`src/rtl/div_issue.sv`:
```
`timescale 1ns/1ps
`default_nettype none
// div_issue: operand-issue / result-capture stage around the combinational divider `div`.
// Optional DIV_ISSUE_SKID_EN adds a one-entry input buffer so a new pair can be taken during HOLD.
module div_issue #(
  parameter int WIDTH         = 4,
  parameter int SETTLE_CYCLES = 1
) (
  input  logic             clk,
  input  logic             rst,
  input  logic             in_valid,
  output logic             in_ready,
  input  logic [WIDTH-1:0] in_a,
  input  logic [WIDTH-1:0] in_b,
  output logic [WIDTH-1:0] div_a,
  output logic [WIDTH-1:0] div_b,
  input  logic [WIDTH-1:0] div_quotient,
  input  logic [WIDTH-1:0] div_remainder,
  output logic             out_valid,
  input  logic             out_ready,
  output logic [WIDTH-1:0] out_quotient,
  output logic [WIDTH-1:0] out_remainder,
  output logic             out_dbz
);

  typedef enum logic [1:0] {
    IDLE  = 2'd0,
    ISSUE = 2'd1,
    HOLD  = 2'd2
  } state_t;

  localparam logic [3:0] CNT_INIT = 4'(SETTLE_CYCLES - 1);

`ifdef DIV_ISSUE_SKID_EN
  localparam logic SKID = 1'b1;
  logic             buf_valid;
  logic [WIDTH-1:0] buf_a;
  logic [WIDTH-1:0] buf_b;
`else
  localparam logic SKID = 1'b0;
`endif

  state_t           state;
  logic [3:0]       cnt;
  logic             iss_go;
  logic [WIDTH-1:0] iss_a;
  logic [WIDTH-1:0] iss_b;

  // Selects which operand pair (if any) is launched this cycle.
  always_comb begin
    iss_go = 1'b0;
    iss_a  = in_a;
    iss_b  = in_b;
    case (state)
      IDLE: iss_go = in_valid && in_ready;
      HOLD: begin
`ifdef DIV_ISSUE_SKID_EN
        if (out_ready) begin
          if (buf_valid) begin
            iss_go = 1'b1;
            iss_a  = buf_a;
            iss_b  = buf_b;
          end else begin
            iss_go = in_valid && in_ready;
          end
        end
`endif
      end
      default: iss_go = 1'b0;
    endcase
  end

  always_ff @(posedge clk or posedge rst) begin
    if (rst) begin
      state         <= IDLE;
      cnt           <= 4'd0;
      in_ready      <= 1'b1;
      out_valid     <= 1'b0;
      div_a         <= '0;
      div_b         <= '0;
      out_quotient  <= '0;
      out_remainder <= '0;
      out_dbz       <= 1'b0;
`ifdef DIV_ISSUE_SKID_EN
      buf_valid     <= 1'b0;
      buf_a         <= '0;
      buf_b         <= '0;
`endif
    end else if (iss_go) begin
      div_a <= iss_a;
      div_b <= iss_b;
      if (iss_b != '0) begin
        state     <= ISSUE;
        cnt       <= CNT_INIT;
        in_ready  <= 1'b0;
        out_valid <= 1'b0;
      end else begin
        // Zero divisor: synthesize the result here so the divider output is never used.
        state         <= HOLD;
        out_quotient  <= '1;
        out_remainder <= iss_a;
        out_dbz       <= 1'b1;
        out_valid     <= 1'b1;
        in_ready      <= SKID;
      end
`ifdef DIV_ISSUE_SKID_EN
      buf_valid <= 1'b0;
`endif
    end else begin
      case (state)
        ISSUE: begin
          if (cnt == 4'd0) begin
            state         <= HOLD;
            out_quotient  <= div_quotient;
            out_remainder <= div_remainder;
            out_dbz       <= 1'b0;
            out_valid     <= 1'b1;
            in_ready      <= SKID;
          end else begin
            cnt <= cnt - 4'd1;
          end
        end
        HOLD: begin
          if (out_ready) begin
            state     <= IDLE;
            out_valid <= 1'b0;
            in_ready  <= 1'b1;
          end
`ifdef DIV_ISSUE_SKID_EN
          else if (in_valid && in_ready) begin
            buf_a     <= in_a;
            buf_b     <= in_b;
            buf_valid <= 1'b1;
            in_ready  <= 1'b0;
          end
`endif
        end
        IDLE: state <= IDLE;
        default: begin
          state     <= IDLE;
          out_valid <= 1'b0;
          in_ready  <= 1'b1;
        end
      endcase
    end
  end

endmodule
`default_nettype wire

```
`config.mk`:
```
export PLATFORM = ihp-sg13g2
export DESIGN_NAME = div_issue
export DESIGN_NICKNAME = d
export VERILOG_FILES = /design/src/rtl/div_issue.sv
export SDC_FILE = /design/constraint.sdc
export NUM_CORES = 1
export LEC_CHECK = 0
export BUFFER_PORTS_ARGS = -buffer_cell sg13g2_buf_2
export CAP_MARGIN = 20
export CORE_UTILIZATION = 30
export DETAILED_ROUTE_END_ITERATION = 7
export SYNTH_ARGS = -nofsm -noshare
export SYNTH_HDL_FRONTEND = slang
export SYNTH_SLANG_ARGS = --single-unit
```
`constraint.sdc`:
```
create_clock -name clk -period 1.2 [get_ports clk]
set_input_delay 0.24 -clock clk [delete_from_list [all_inputs] [get_ports clk]]
set_output_delay 0.24 -clock clk [all_outputs]
set_load 0.02 [all_outputs]
```
== Word level (Yosys, flattened, before mapping) ==
Index checks and enable logic that the tools add are counted.
Storage, ports and cells
  output and inout bits: 19
  logic and storage cells: 58
  input port bits: 20
  bits in registers: 25
Operators by class
  reductions and logical operators: 10
  multiplexer cells: 30
  $add $sub $neg: 1
  equal/unequal tests: 8
Operator list (count)
  2-to-1 mux 4 bit: 12
  2-to-1 mux 1 bit: 11
  AND reduction 3 bit: 3
  2-to-1 mux 2 bit: 4
  != test 2 bit (second input constant): 3
  != test 3 bit (second input constant): 2
  one-hot mux 1 bit (3 select lines): 2
  logical NOT 4 bit: 1
  one-hot mux 2 bit (2 select lines): 1
  nonzero test 2 bit: 2
  nonzero test 4 bit: 1
  subtractor 4 x 1 -> 4 bit (second input constant): 1
  == test 2 x 1 -> 1 bit (second input constant): 1
  == test 2 bit (second input constant): 1
  logical NOT 2 bit: 1
  != test 2 x 1 -> 1 bit (second input constant): 1
  AND reduction 2 bit: 1
  logical AND 1 bit: 1

== Longest topological paths before layout ==
Gate-level depths: netlist (run 1).
  depth in word-level cells: 4
  gate-level depth with buffers: 5
  depth with buffers taken out: 4

== Worst setup path after synthesis (run 1) ==
No wires, ideal clock.
  path kind: in2reg
  from: input port in_b[2]
  to: register out_remainder[0]
  path buffers: 1
  arrival: 0.854 ns
  cell stages on the path: 5
  library setup time: 0.138 ns
  setup slack: 0.208 ns
  required time: 1.062 ns
  cell sequence: nor4_2 > and4_1 > buf_8 > nor2_2 > a221oi_1
On the way
  word-level cells in the longest chain between the ends: 3
RTL lines
  from (decl): line 14  | input logic [WIDTH-1:0] in_b,
  nonzero test 4 bit: line 92  | if (iss_b != '0) begin
  != test 2 bit (no source line)
  AND reduction 3 bit (no source line)
  to (signal assigned): line 101  | out_remainder <= iss_a;
  to (signal assigned): line 115  | out_remainder <= div_remainder;
  to (decl): line 22  | output logic [WIDTH-1:0] out_remainder,
Every way passes these cells.
A chain may end at the register's enable or synchronous reset.

== Worst setup path in the final report (run 1) ==
  from: register cnt[1]
  to: register out_quotient[2]
On the way
  word-level cells in the longest chain between the ends: 3
RTL lines
  from (decl): line 44  | logic [3:0] cnt;
  from (signal assigned): line 120  | cnt <= cnt - 4'd1;
  logical NOT 4 bit: line 112  | if (cnt == 4'd0) begin
  nonzero test 2 bit (no source line)
  AND reduction 3 bit (no source line)
  to (signal assigned): line 114  | out_quotient <= div_quotient;
  to (decl): line 21  | output logic [WIDTH-1:0] out_quotient,
Every way passes these cells.

==> results of run 1 <==
## layout make-up
type	instances	share of cell area [%]
Timing Repair Buffer	46	16.2
Sequential cell	25	49.4
Clock inverter	3	0.658
Inverter	22	4.83
Clock buffer	5	2.93
Multi-Input combinational cell	62	26.0
## final timing paths
path,endpoint,slack [ns],depth (start not counted)
setup / recovery,out_quotient[2],0.13,5
hold / removal,out_quotient[1],0.22,3
min in group asynchronous,div_b[1],0.31,2
setup reg to reg,out_quotient[2],0.13,5
hold reg to reg,cnt[3],0.28,2
max in group asynchronous,state[1],0.58,3
## logic make-up (layout without fill, tap and decap cells)
family / Yosys count / after routing
AOI/OAI and AO/OA: 23 / 23
muxes: 4 / 4
and+or+nand+nor: 35 / 35
DFF: 25 / 25
buffers and inverters: 25 / 76
## worst min-delay path: cells and delay by family
family	cells	cell delay [ns]
AOI/OAI and AO/OA	1	0.05
buffers and inverters	2	0.09
## state kept, by name, indices dropped and copies added (netlist names)
| register | count |
|---|---|
| state | 2 |
| out_dbz | 1 |
| out_quotient | 4 |
| cnt | 4 |
| in_ready | 1 |
| out_valid | 1 |
| div_b | 4 |
| out_remainder | 4 |
| div_a | 4 |
## power by group through the flow
stage | Combinational [mW] | Sequential, mW | Clock, mW
2_1_floorplan | 0.369 | 1.91 | 0
3_3_place_gp | 0.856 | 1.77 | 0
3_5_place_dp | 0.877 | 1.78 | 0
4_1_cts | 0.881 | 1.77 | 0.349
5_1_grt | 0.957 | 1.80 | 0.385
6_report | 0.868 | 1.77 | 0.338
## synthesized netlist by cell type
library cell,count
nor2b_1,2
buf_4,1
inv_1,22
mux2_1,3
nor2_2,1
a221oi_1,4
mux2_2,1
dfrbpq_1,25
nand2_1,9
nand3_1,3
a21oi_1,2
o21ai_1,9
and4_1,1
nor4_2,2
and2_1,1
a22oi_1,6
or2_1,2
or2_2,1
buf_2,1
nor2_1,8
a21o_1,2
nand2b_1,4
nor3_1,1
buf_8,1
## layer usage
metal | global-route usage, % | part of all wire [%] | wire [µm]
Metal2 | 11.1 | 53 | 2220
Metal5 | 0 | 0 | 0
Metal3 | 7.12 | 46 | 1930
Metal4 | 0 | 0.81 | 34
==> impl_metrics.ini, run 1 <==
[placement]
place_area_um2 = 2390
finalWeightedCongestion = 0.546
dp_slack_ns = 0.0982
dpl.cell_count = 155
post-dp-hpwl_mm = 3.52
port_buffers = 38

[worst_setup_path]
reg2reg_from = cnt[1]
crit_path_cell_trace = nor4_2 > and2_1 > nor2_2 > buf_1 > a22oi_1
worst-setup-path-type = reg -> reg
end_kind = flip-flop
path_buf_inv = 1
crit_path_top_delay_cell = dfrbpq_1
slowest_delay_ns = 0.23
crit_start = cnt[1]
critPathLaunchType = flip-flop
crit_arrival_ns = 1.14
worst-path-max-fanout = 6
crit_required_ns = 1.27
cp_top_family = simple AND/OR/NAND/NOR gates

[clock_tree]
cts.hold.buffers_added = 0
cts_max_path_buffers = 2
postCtsSetupRepairBufs = 0
numCtsBuffers = 5
htreeDepth = 2
cts_tree = done
post_cts_resized = 0
clk_latency_ns = 0.20
clock_sinks = 25
clock-root-buffer = buf_4
clk_pin_slew_ns = 0.05

[layout]
nets = 182
finalNonFillerCells = 163
layout_common_cells = buf_2, inv_1, dfrbpq_1, nand2_1, o21ai_1
fin_area_um2 = 2480
multi_input_area_um2 = 644
drive_gt1_share_pct = 29.4
final_util_pct = 38.1
final_common_cell = buf_2
num-fill-cells = 441
regArea_um2 = 1220
areaGrowthSynthToFinish_pct = 21.8
n_antenna_cell = 0

[drt]
first_pass_iters = 4
vias_per_cell = 5.70
drc = 0
drtIter0Drc = 48
totalWireLength_mm = 4.18
num_vias = 929
ant_nets = 0
wl_per_cell_um = 25.7

[synthesis]
synth_comb_area_leader = simple AND/OR/NAND/NOR gates
synthXorXnorAreaFrac_pct = 0
synth.area.top_cells = dfrbpq_1, inv_1, o21ai_1
synth_fp_nets = 132
synth_top_area_cell = dfrbpq_1
synth_compound_area_share_pct = 12.2
postSynthCellCount = 112
ys_types = 24
netlist_area_um2 = 2040
ys_ff_latch = 25
synth_top_area_share_pct = 60.2
synthSimpleGateAreaFrac_pct = 15.8
yosysWarningCount = 1
synth_seq_area_share_pct = 60.2
syn_avg_cell_area_um2 = 18.2
muxShareOfSynthArea_pct = 3.65

[power]
p_switching_mw = 0.818
ir_drop_uv = 6240
power.internal_mw = 2.16
combPwrFrac_pct = 29.2
pwr-share-seq_pct = 59.4
power_frac_clock_pct = 11.4
power-per-cell-area_nw_per_um2 = 1200
p_leak_nw = 258
power_mw = 2.97
switching_share_pct = 27.5

[timing]
timing.hold.ws_ns = 0.220
final.setup.tns_ns = 0
fmax_mhz = 935
slew_viol_final = 0
tightest_slew_ns = 0.235
drv_fanout = 0
grt_setup_unrepaired = no
period_needed_ns = 1.07
post-route-period-util_pct = 89.2
fin_skew_ns = 0.00524
hold_viol = 0
setup_violations = 0
setup_ws_ns = 0.130
slew_headroom_pct = 90.6

[die]
die_area_um2 = 13800
coreArea_um2 = 6520
io_pins = 39
initial_core_util_pct = 31.2
rows = 21
fp.dieW_um = 117
nWellTaps = 0
die_h_um = 117

[run_status]
status = complete, no violations

[grt]
grt_start_max_net_pins = 9
grt.overflow.total = 0
antenna_found_initial = 0
grt_pass1_vias = 1020
grt_use_total_pct = 4.43
grt_pass1_wl_mm = 6.60

[worst_hold_path]
min_path_type = in -> reg
worstHoldStart = div_quotient[1]

[flow_run]
drv_cap = 0
Power figures use the tool's default switching activity.
==> inputs of run 2 (changes only) <==
--- a/config.mk
+++ b/config.mk
@@ -9,6 +9,7 @@
 export CAP_MARGIN = 20
 export CORE_UTILIZATION = 30
 export DETAILED_ROUTE_END_ITERATION = 7
+export PLACE_DENSITY = 0.62
 export SYNTH_ARGS = -nofsm -noshare
 export SYNTH_HDL_FRONTEND = slang
 export SYNTH_SLANG_ARGS = --single-unit
==> impl_metrics.ini, run 2 (same netlist as run 1, synthesis figures left out) <==
[layout]
num-fill-cells = 433
final_common_cell = buf_2
finalNonFillerCells = 165
multi_input_area_um2 = 646
fin_area_um2 = 2500
regArea_um2 = 1220
areaGrowthSynthToFinish_pct = 22.7
n_antenna_cell = 0
nets = 184
drive_gt1_share_pct = 30.3
layout_common_cells = buf_2, inv_1, dfrbpq_1

[drt]
wl_per_cell_um = 25.1
first_pass_iters = 3
vias_per_cell = 5.47
wl_metal2_mm = 2.25
drtIter0Drc = 49
ant_nets = 0
drc = 0
dr_wl_metal4_um = 9
wl_metal3_mm = 1.88
highest_layer = Metal4
num_vias = 902
totalWireLength_mm = 4.14

[die]
rows = 21
coreArea_um2 = 6520
die_h_um = 117
nWellTaps = 0
fp.dieW_um = 117
die_area_um2 = 13800
io_pins = 39
initial_core_util_pct = 31.2

[timing]
tightest_slew_ns = 0.237
post-route-period-util_pct = 87.1
setup_violations = 0
fin_skew_ns = 0.00519
slew_headroom_pct = 90.5
drv_fanout = 0
period_needed_ns = 1.05
final.setup.tns_ns = 0
slew_viol_final = 0
hold_viol = 0
timing.hold.ws_ns = 0.209
fmax_mhz = 956
grt_setup_unrepaired = no
setup_ws_ns = 0.154

[grt]
grt.overflow.total = 0
grt_pass1_vias = 988
grt_use_total_pct = 4.36
antenna_found_initial = 0
grt_start_max_net_pins = 9
grt_pass1_wl_mm = 6.42

[clock_tree]
postCtsSetupRepairBufs = 0
cts_tree = done
cts.hold.buffers_added = 0
cts_max_path_buffers = 2
clock-root-buffer = buf_4
clock_sinks = 25
clk_pin_slew_ns = 0.05
numCtsBuffers = 5
clk_latency_ns = 0.20
htreeDepth = 2

[power]
power-per-cell-area_nw_per_um2 = 1190
p_leak_nw = 261
ir_drop_uv = 5340

[worst_setup_path]
cp_top_family = simple AND/OR/NAND/NOR gates
slowest_delay_ns = 0.23
worst-setup-path-type = reg -> reg
worst-path-max-fanout = 6
crit_path_cell_trace = nor2b_1 > and2_2 > nor2_2 > buf_1 > a22oi_1
critPathLaunchType = flip-flop
crit_arrival_ns = 1.11
end_kind = flip-flop
crit_required_ns = 1.27
path_buf_inv = 1
crit_path_top_delay_cell = dfrbpq_1

[worst_hold_path]
min_path_type = in -> reg

[run_status]
status = complete, no violations

[placement]
post-dp-hpwl_mm = 3.35
dp_slack_ns = 0.0599
port_buffers = 38
dpl.cell_count = 157
finalWeightedCongestion = 0.495
place_area_um2 = 2410

[flow_run]
drv_cap = 0
==> run 2: changes by cell type in the layout (fill, tap and decap cells not counted) <==
cell and delta:
and2_1 -1, and2_2 +1, buf_1 +1, buf_2 +1
==> run 2: what timing repair did <==
action                                  4_1_cts  5_1_grt
endpoints found under the setup margin        0        2
hold endpoints to repair                      0        0
resized for setup                             0        1
==> run 2: layout make-up <==
class	instances	area share [%]
clock buffer	5	2.90
clock inverter	3	0.654
inverter	22	4.79
multi-input combinational	62	25.9
sequential	25	49.0
timing repair buffer	48	16.8
==> run 2: through the flow <==
stage / power (mW) / util (%)
final: 2.97 / 38.3
after global routing: 3.14 / 38.3
after CTS: 3.00 / 38.3
after detailed placement: 2.65 / 37.0
after global placement: 2.63 / 37.0
after floorplan: 2.28 / -
==> run 2: path summary, 6_finish.rpt <==
path | slack (ns) | cells after the start | to | startpoint
worst max-delay path | 0.15 | 5 | out_quotient[2] | state[0]
worst min-delay path | 0.21 | 3 | out_quotient[3] | div_quotient[3]
worst max register to register | 0.15 | 5 | out_quotient[2] | state[0]
worst min register to register | 0.29 | 2 | cnt[3] | cnt[3]
max in group asynchronous | 0.54 | 3 | out_valid | rst
min in group asynchronous | 0.36 | 2 | div_a[1] | rst
==> run 2: power breakdown <==
group	internal, mW	switching, mW
registers	1.62	0.142
clock network	0.162	0.186
logic	0.374	0.482
total	2.16	0.809
==> run 2: worst min-delay path: stages <==
cell and delay (ns):
buf_2 0.06, inv_1 0.03, a22oi_1 0.05
==> run 2: layer usage <==
layer	vias to the layer above	global-route usage [%]
Metal4	0	0
Metal1	497	-
Metal5	-	0
Metal2	401	11.0
Metal3	4	6.94
==> inputs of run 3 (changes only) <==
--- a/config.mk
+++ b/config.mk
@@ -7,9 +7,11 @@
 export LEC_CHECK = 0
 export BUFFER_PORTS_ARGS = -buffer_cell sg13g2_buf_2
 export CAP_MARGIN = 20
+export CELL_PAD_IN_SITES_DETAIL_PLACEMENT = 2
+export CELL_PAD_IN_SITES_GLOBAL_PLACEMENT = 2
 export CORE_UTILIZATION = 30
 export DETAILED_ROUTE_END_ITERATION = 7
-export PLACE_DENSITY = 0.62
+export PLACE_DENSITY = 0.84
 export SYNTH_ARGS = -nofsm -noshare
 export SYNTH_HDL_FRONTEND = slang
 export SYNTH_SLANG_ARGS = --single-unit
==> impl_metrics.ini, run 3 (same netlist as run 1, synthesis figures left out) <==
[layout]
n_antenna_cell = 0
drive_gt1_share_pct = 31.1
finalNonFillerCells = 164
num-fill-cells = 457
areaGrowthSynthToFinish_pct = 22.5
final_common_cell = buf_2
fin_area_um2 = 2490
layout_common_cells = buf_2, inv_1, dfrbpq_1, nand2_1, o21ai_1
final_util_pct = 38.3
nets = 183

[power]
switching_share_pct = 28.1
power_frac_clock_pct = 11.7
p_switching_mw = 0.843
power_mw = 3.00
pwr-share-seq_pct = 59.0
ir_drop_uv = 7740
combPwrFrac_pct = 29.3
p_leak_nw = 257
power.internal_mw = 2.16
power-per-cell-area_nw_per_um2 = 1200

[drt]
first_pass_iters = 6
drtIter0Drc = 45
totalWireLength_mm = 4.76
wl_per_cell_um = 29.0
ant_nets = 0
wl_metal3_mm = 1.91
dr_wl_metal4_um = 33
drc = 0
vias_per_cell = 5.51
wl_metal2_mm = 2.81
num_vias = 904

[placement]
post-dp-hpwl_mm = 3.78
dp_slack_ns = 0.0821
place_area_um2 = 2400
dpl.cell_count = 156
port_buffers = 38
finalWeightedCongestion = 0.472

[timing]
grt_setup_unrepaired = no
slew_viol_final = 0
fin_skew_ns = 0.00548
fmax_mhz = 987
timing.hold.ws_ns = 0.216
final.setup.tns_ns = 0
setup_ws_ns = 0.187
tightest_slew_ns = 0.223
slew_headroom_pct = 91.1
hold_viol = 0
period_needed_ns = 1.01
drv_fanout = 0
setup_violations = 0
post-route-period-util_pct = 84.4

[die]
initial_core_util_pct = 31.2
io_pins = 39
die_area_um2 = 13800
rows = 21
coreArea_um2 = 6520
fp.dieW_um = 117
nWellTaps = 0
die_h_um = 117

[grt]
grt.overflow.total = 0
grt_pass1_vias = 1044
antenna_found_initial = 0
grt_pass1_wl_mm = 7.29
grt_start_max_net_pins = 9
grt_use_total_pct = 5.02

[worst_setup_path]
end_kind = flip-flop
crit_path_top_delay_cell = dfrbpq_1
path_buf_inv = 2
crit_path_cell_trace = nor2_1 > nand2b_1 > buf_2 > buf_1 > nand2_1 > o21ai_1
reg2reg_from = state[1]
slowest_delay_ns = 0.23
cp_top_family = simple AND/OR/NAND/NOR gates
crit_arrival_ns = 1.09
crit_required_ns = 1.28
worst-path-max-fanout = 8
worst-setup-path-type = reg -> reg
crit_start = state[1]
critPathLaunchType = flip-flop

[clock_tree]
post_cts_resized = 0
clock_sinks = 25
htreeDepth = 2
numCtsBuffers = 5
clk_pin_slew_ns = 0.05
cts.hold.buffers_added = 0
cts_tree = done
clk_latency_ns = 0.20
clock-root-buffer = buf_4
postCtsSetupRepairBufs = 0
cts_max_path_buffers = 2

[worst_hold_path]
min_path_type = in -> reg
worstHoldStart = div_quotient[1]

[flow_run]
drv_cap = 0

[run_status]
status = complete, no violations
-- run 3: cell count changes in the layout (fill, tap and decap cells not counted) --
cell	change
buf_1	-3
buf_2	+2
and2_1	+1
and2_2	-1
-- run 3: area by class of cell --
| type | count | area (µm²) | area share, % |
|---|---|---|---|
| Sequential cell | 25 | 1220 | 49.1 |
| Multi-Input combinational cell | 62 | 644 | 25.8 |
| Timing Repair Buffer | 47 | 415 | 16.7 |
| Inverter | 22 | 120 | 4.80 |
| Clock buffer | 5 | 72.6 | 2.91 |
| Clock inverter | 3 | 16.3 | 0.655 |
-- run 3: power groups by stage --
stage / registers (mW) / logic, mW / clock network (mW)
floorplan: 1.91 / 0.369 / 0
global placement: 1.78 / 0.859 / 0
detailed placement: 1.79 / 0.892 / 0
CTS: 1.78 / 0.903 / 0.366
global route: 1.81 / 0.978 / 0.401
finish: 1.77 / 0.879 / 0.352
-- run 3: worst paths after layout --
check,to,depth (start not counted),slack [ns]
min in group asynchronous,out_quotient[1],2,0.41
setup / recovery,div_a[1],6,0.19
hold / removal,out_quotient[1],3,0.22
hold reg to reg,out_quotient[2],2,0.29
max in group asynchronous,state[1],3,0.59
setup reg to reg,div_a[1],6,0.19
-- run 3: tightest hold or removal path, cell delays in order --
cell and delay, ns:
buf_2 0.06, inv_1 0.03, a22oi_1 0.05
-- run 3: metal layers --
metal	up-vias	share of wire, %	track usage, %
Metal1	494	-	-
Metal2	408	59	14.1
Metal3	2	40	6.92
Metal4	0	0.69	0
Metal5	-	0	0
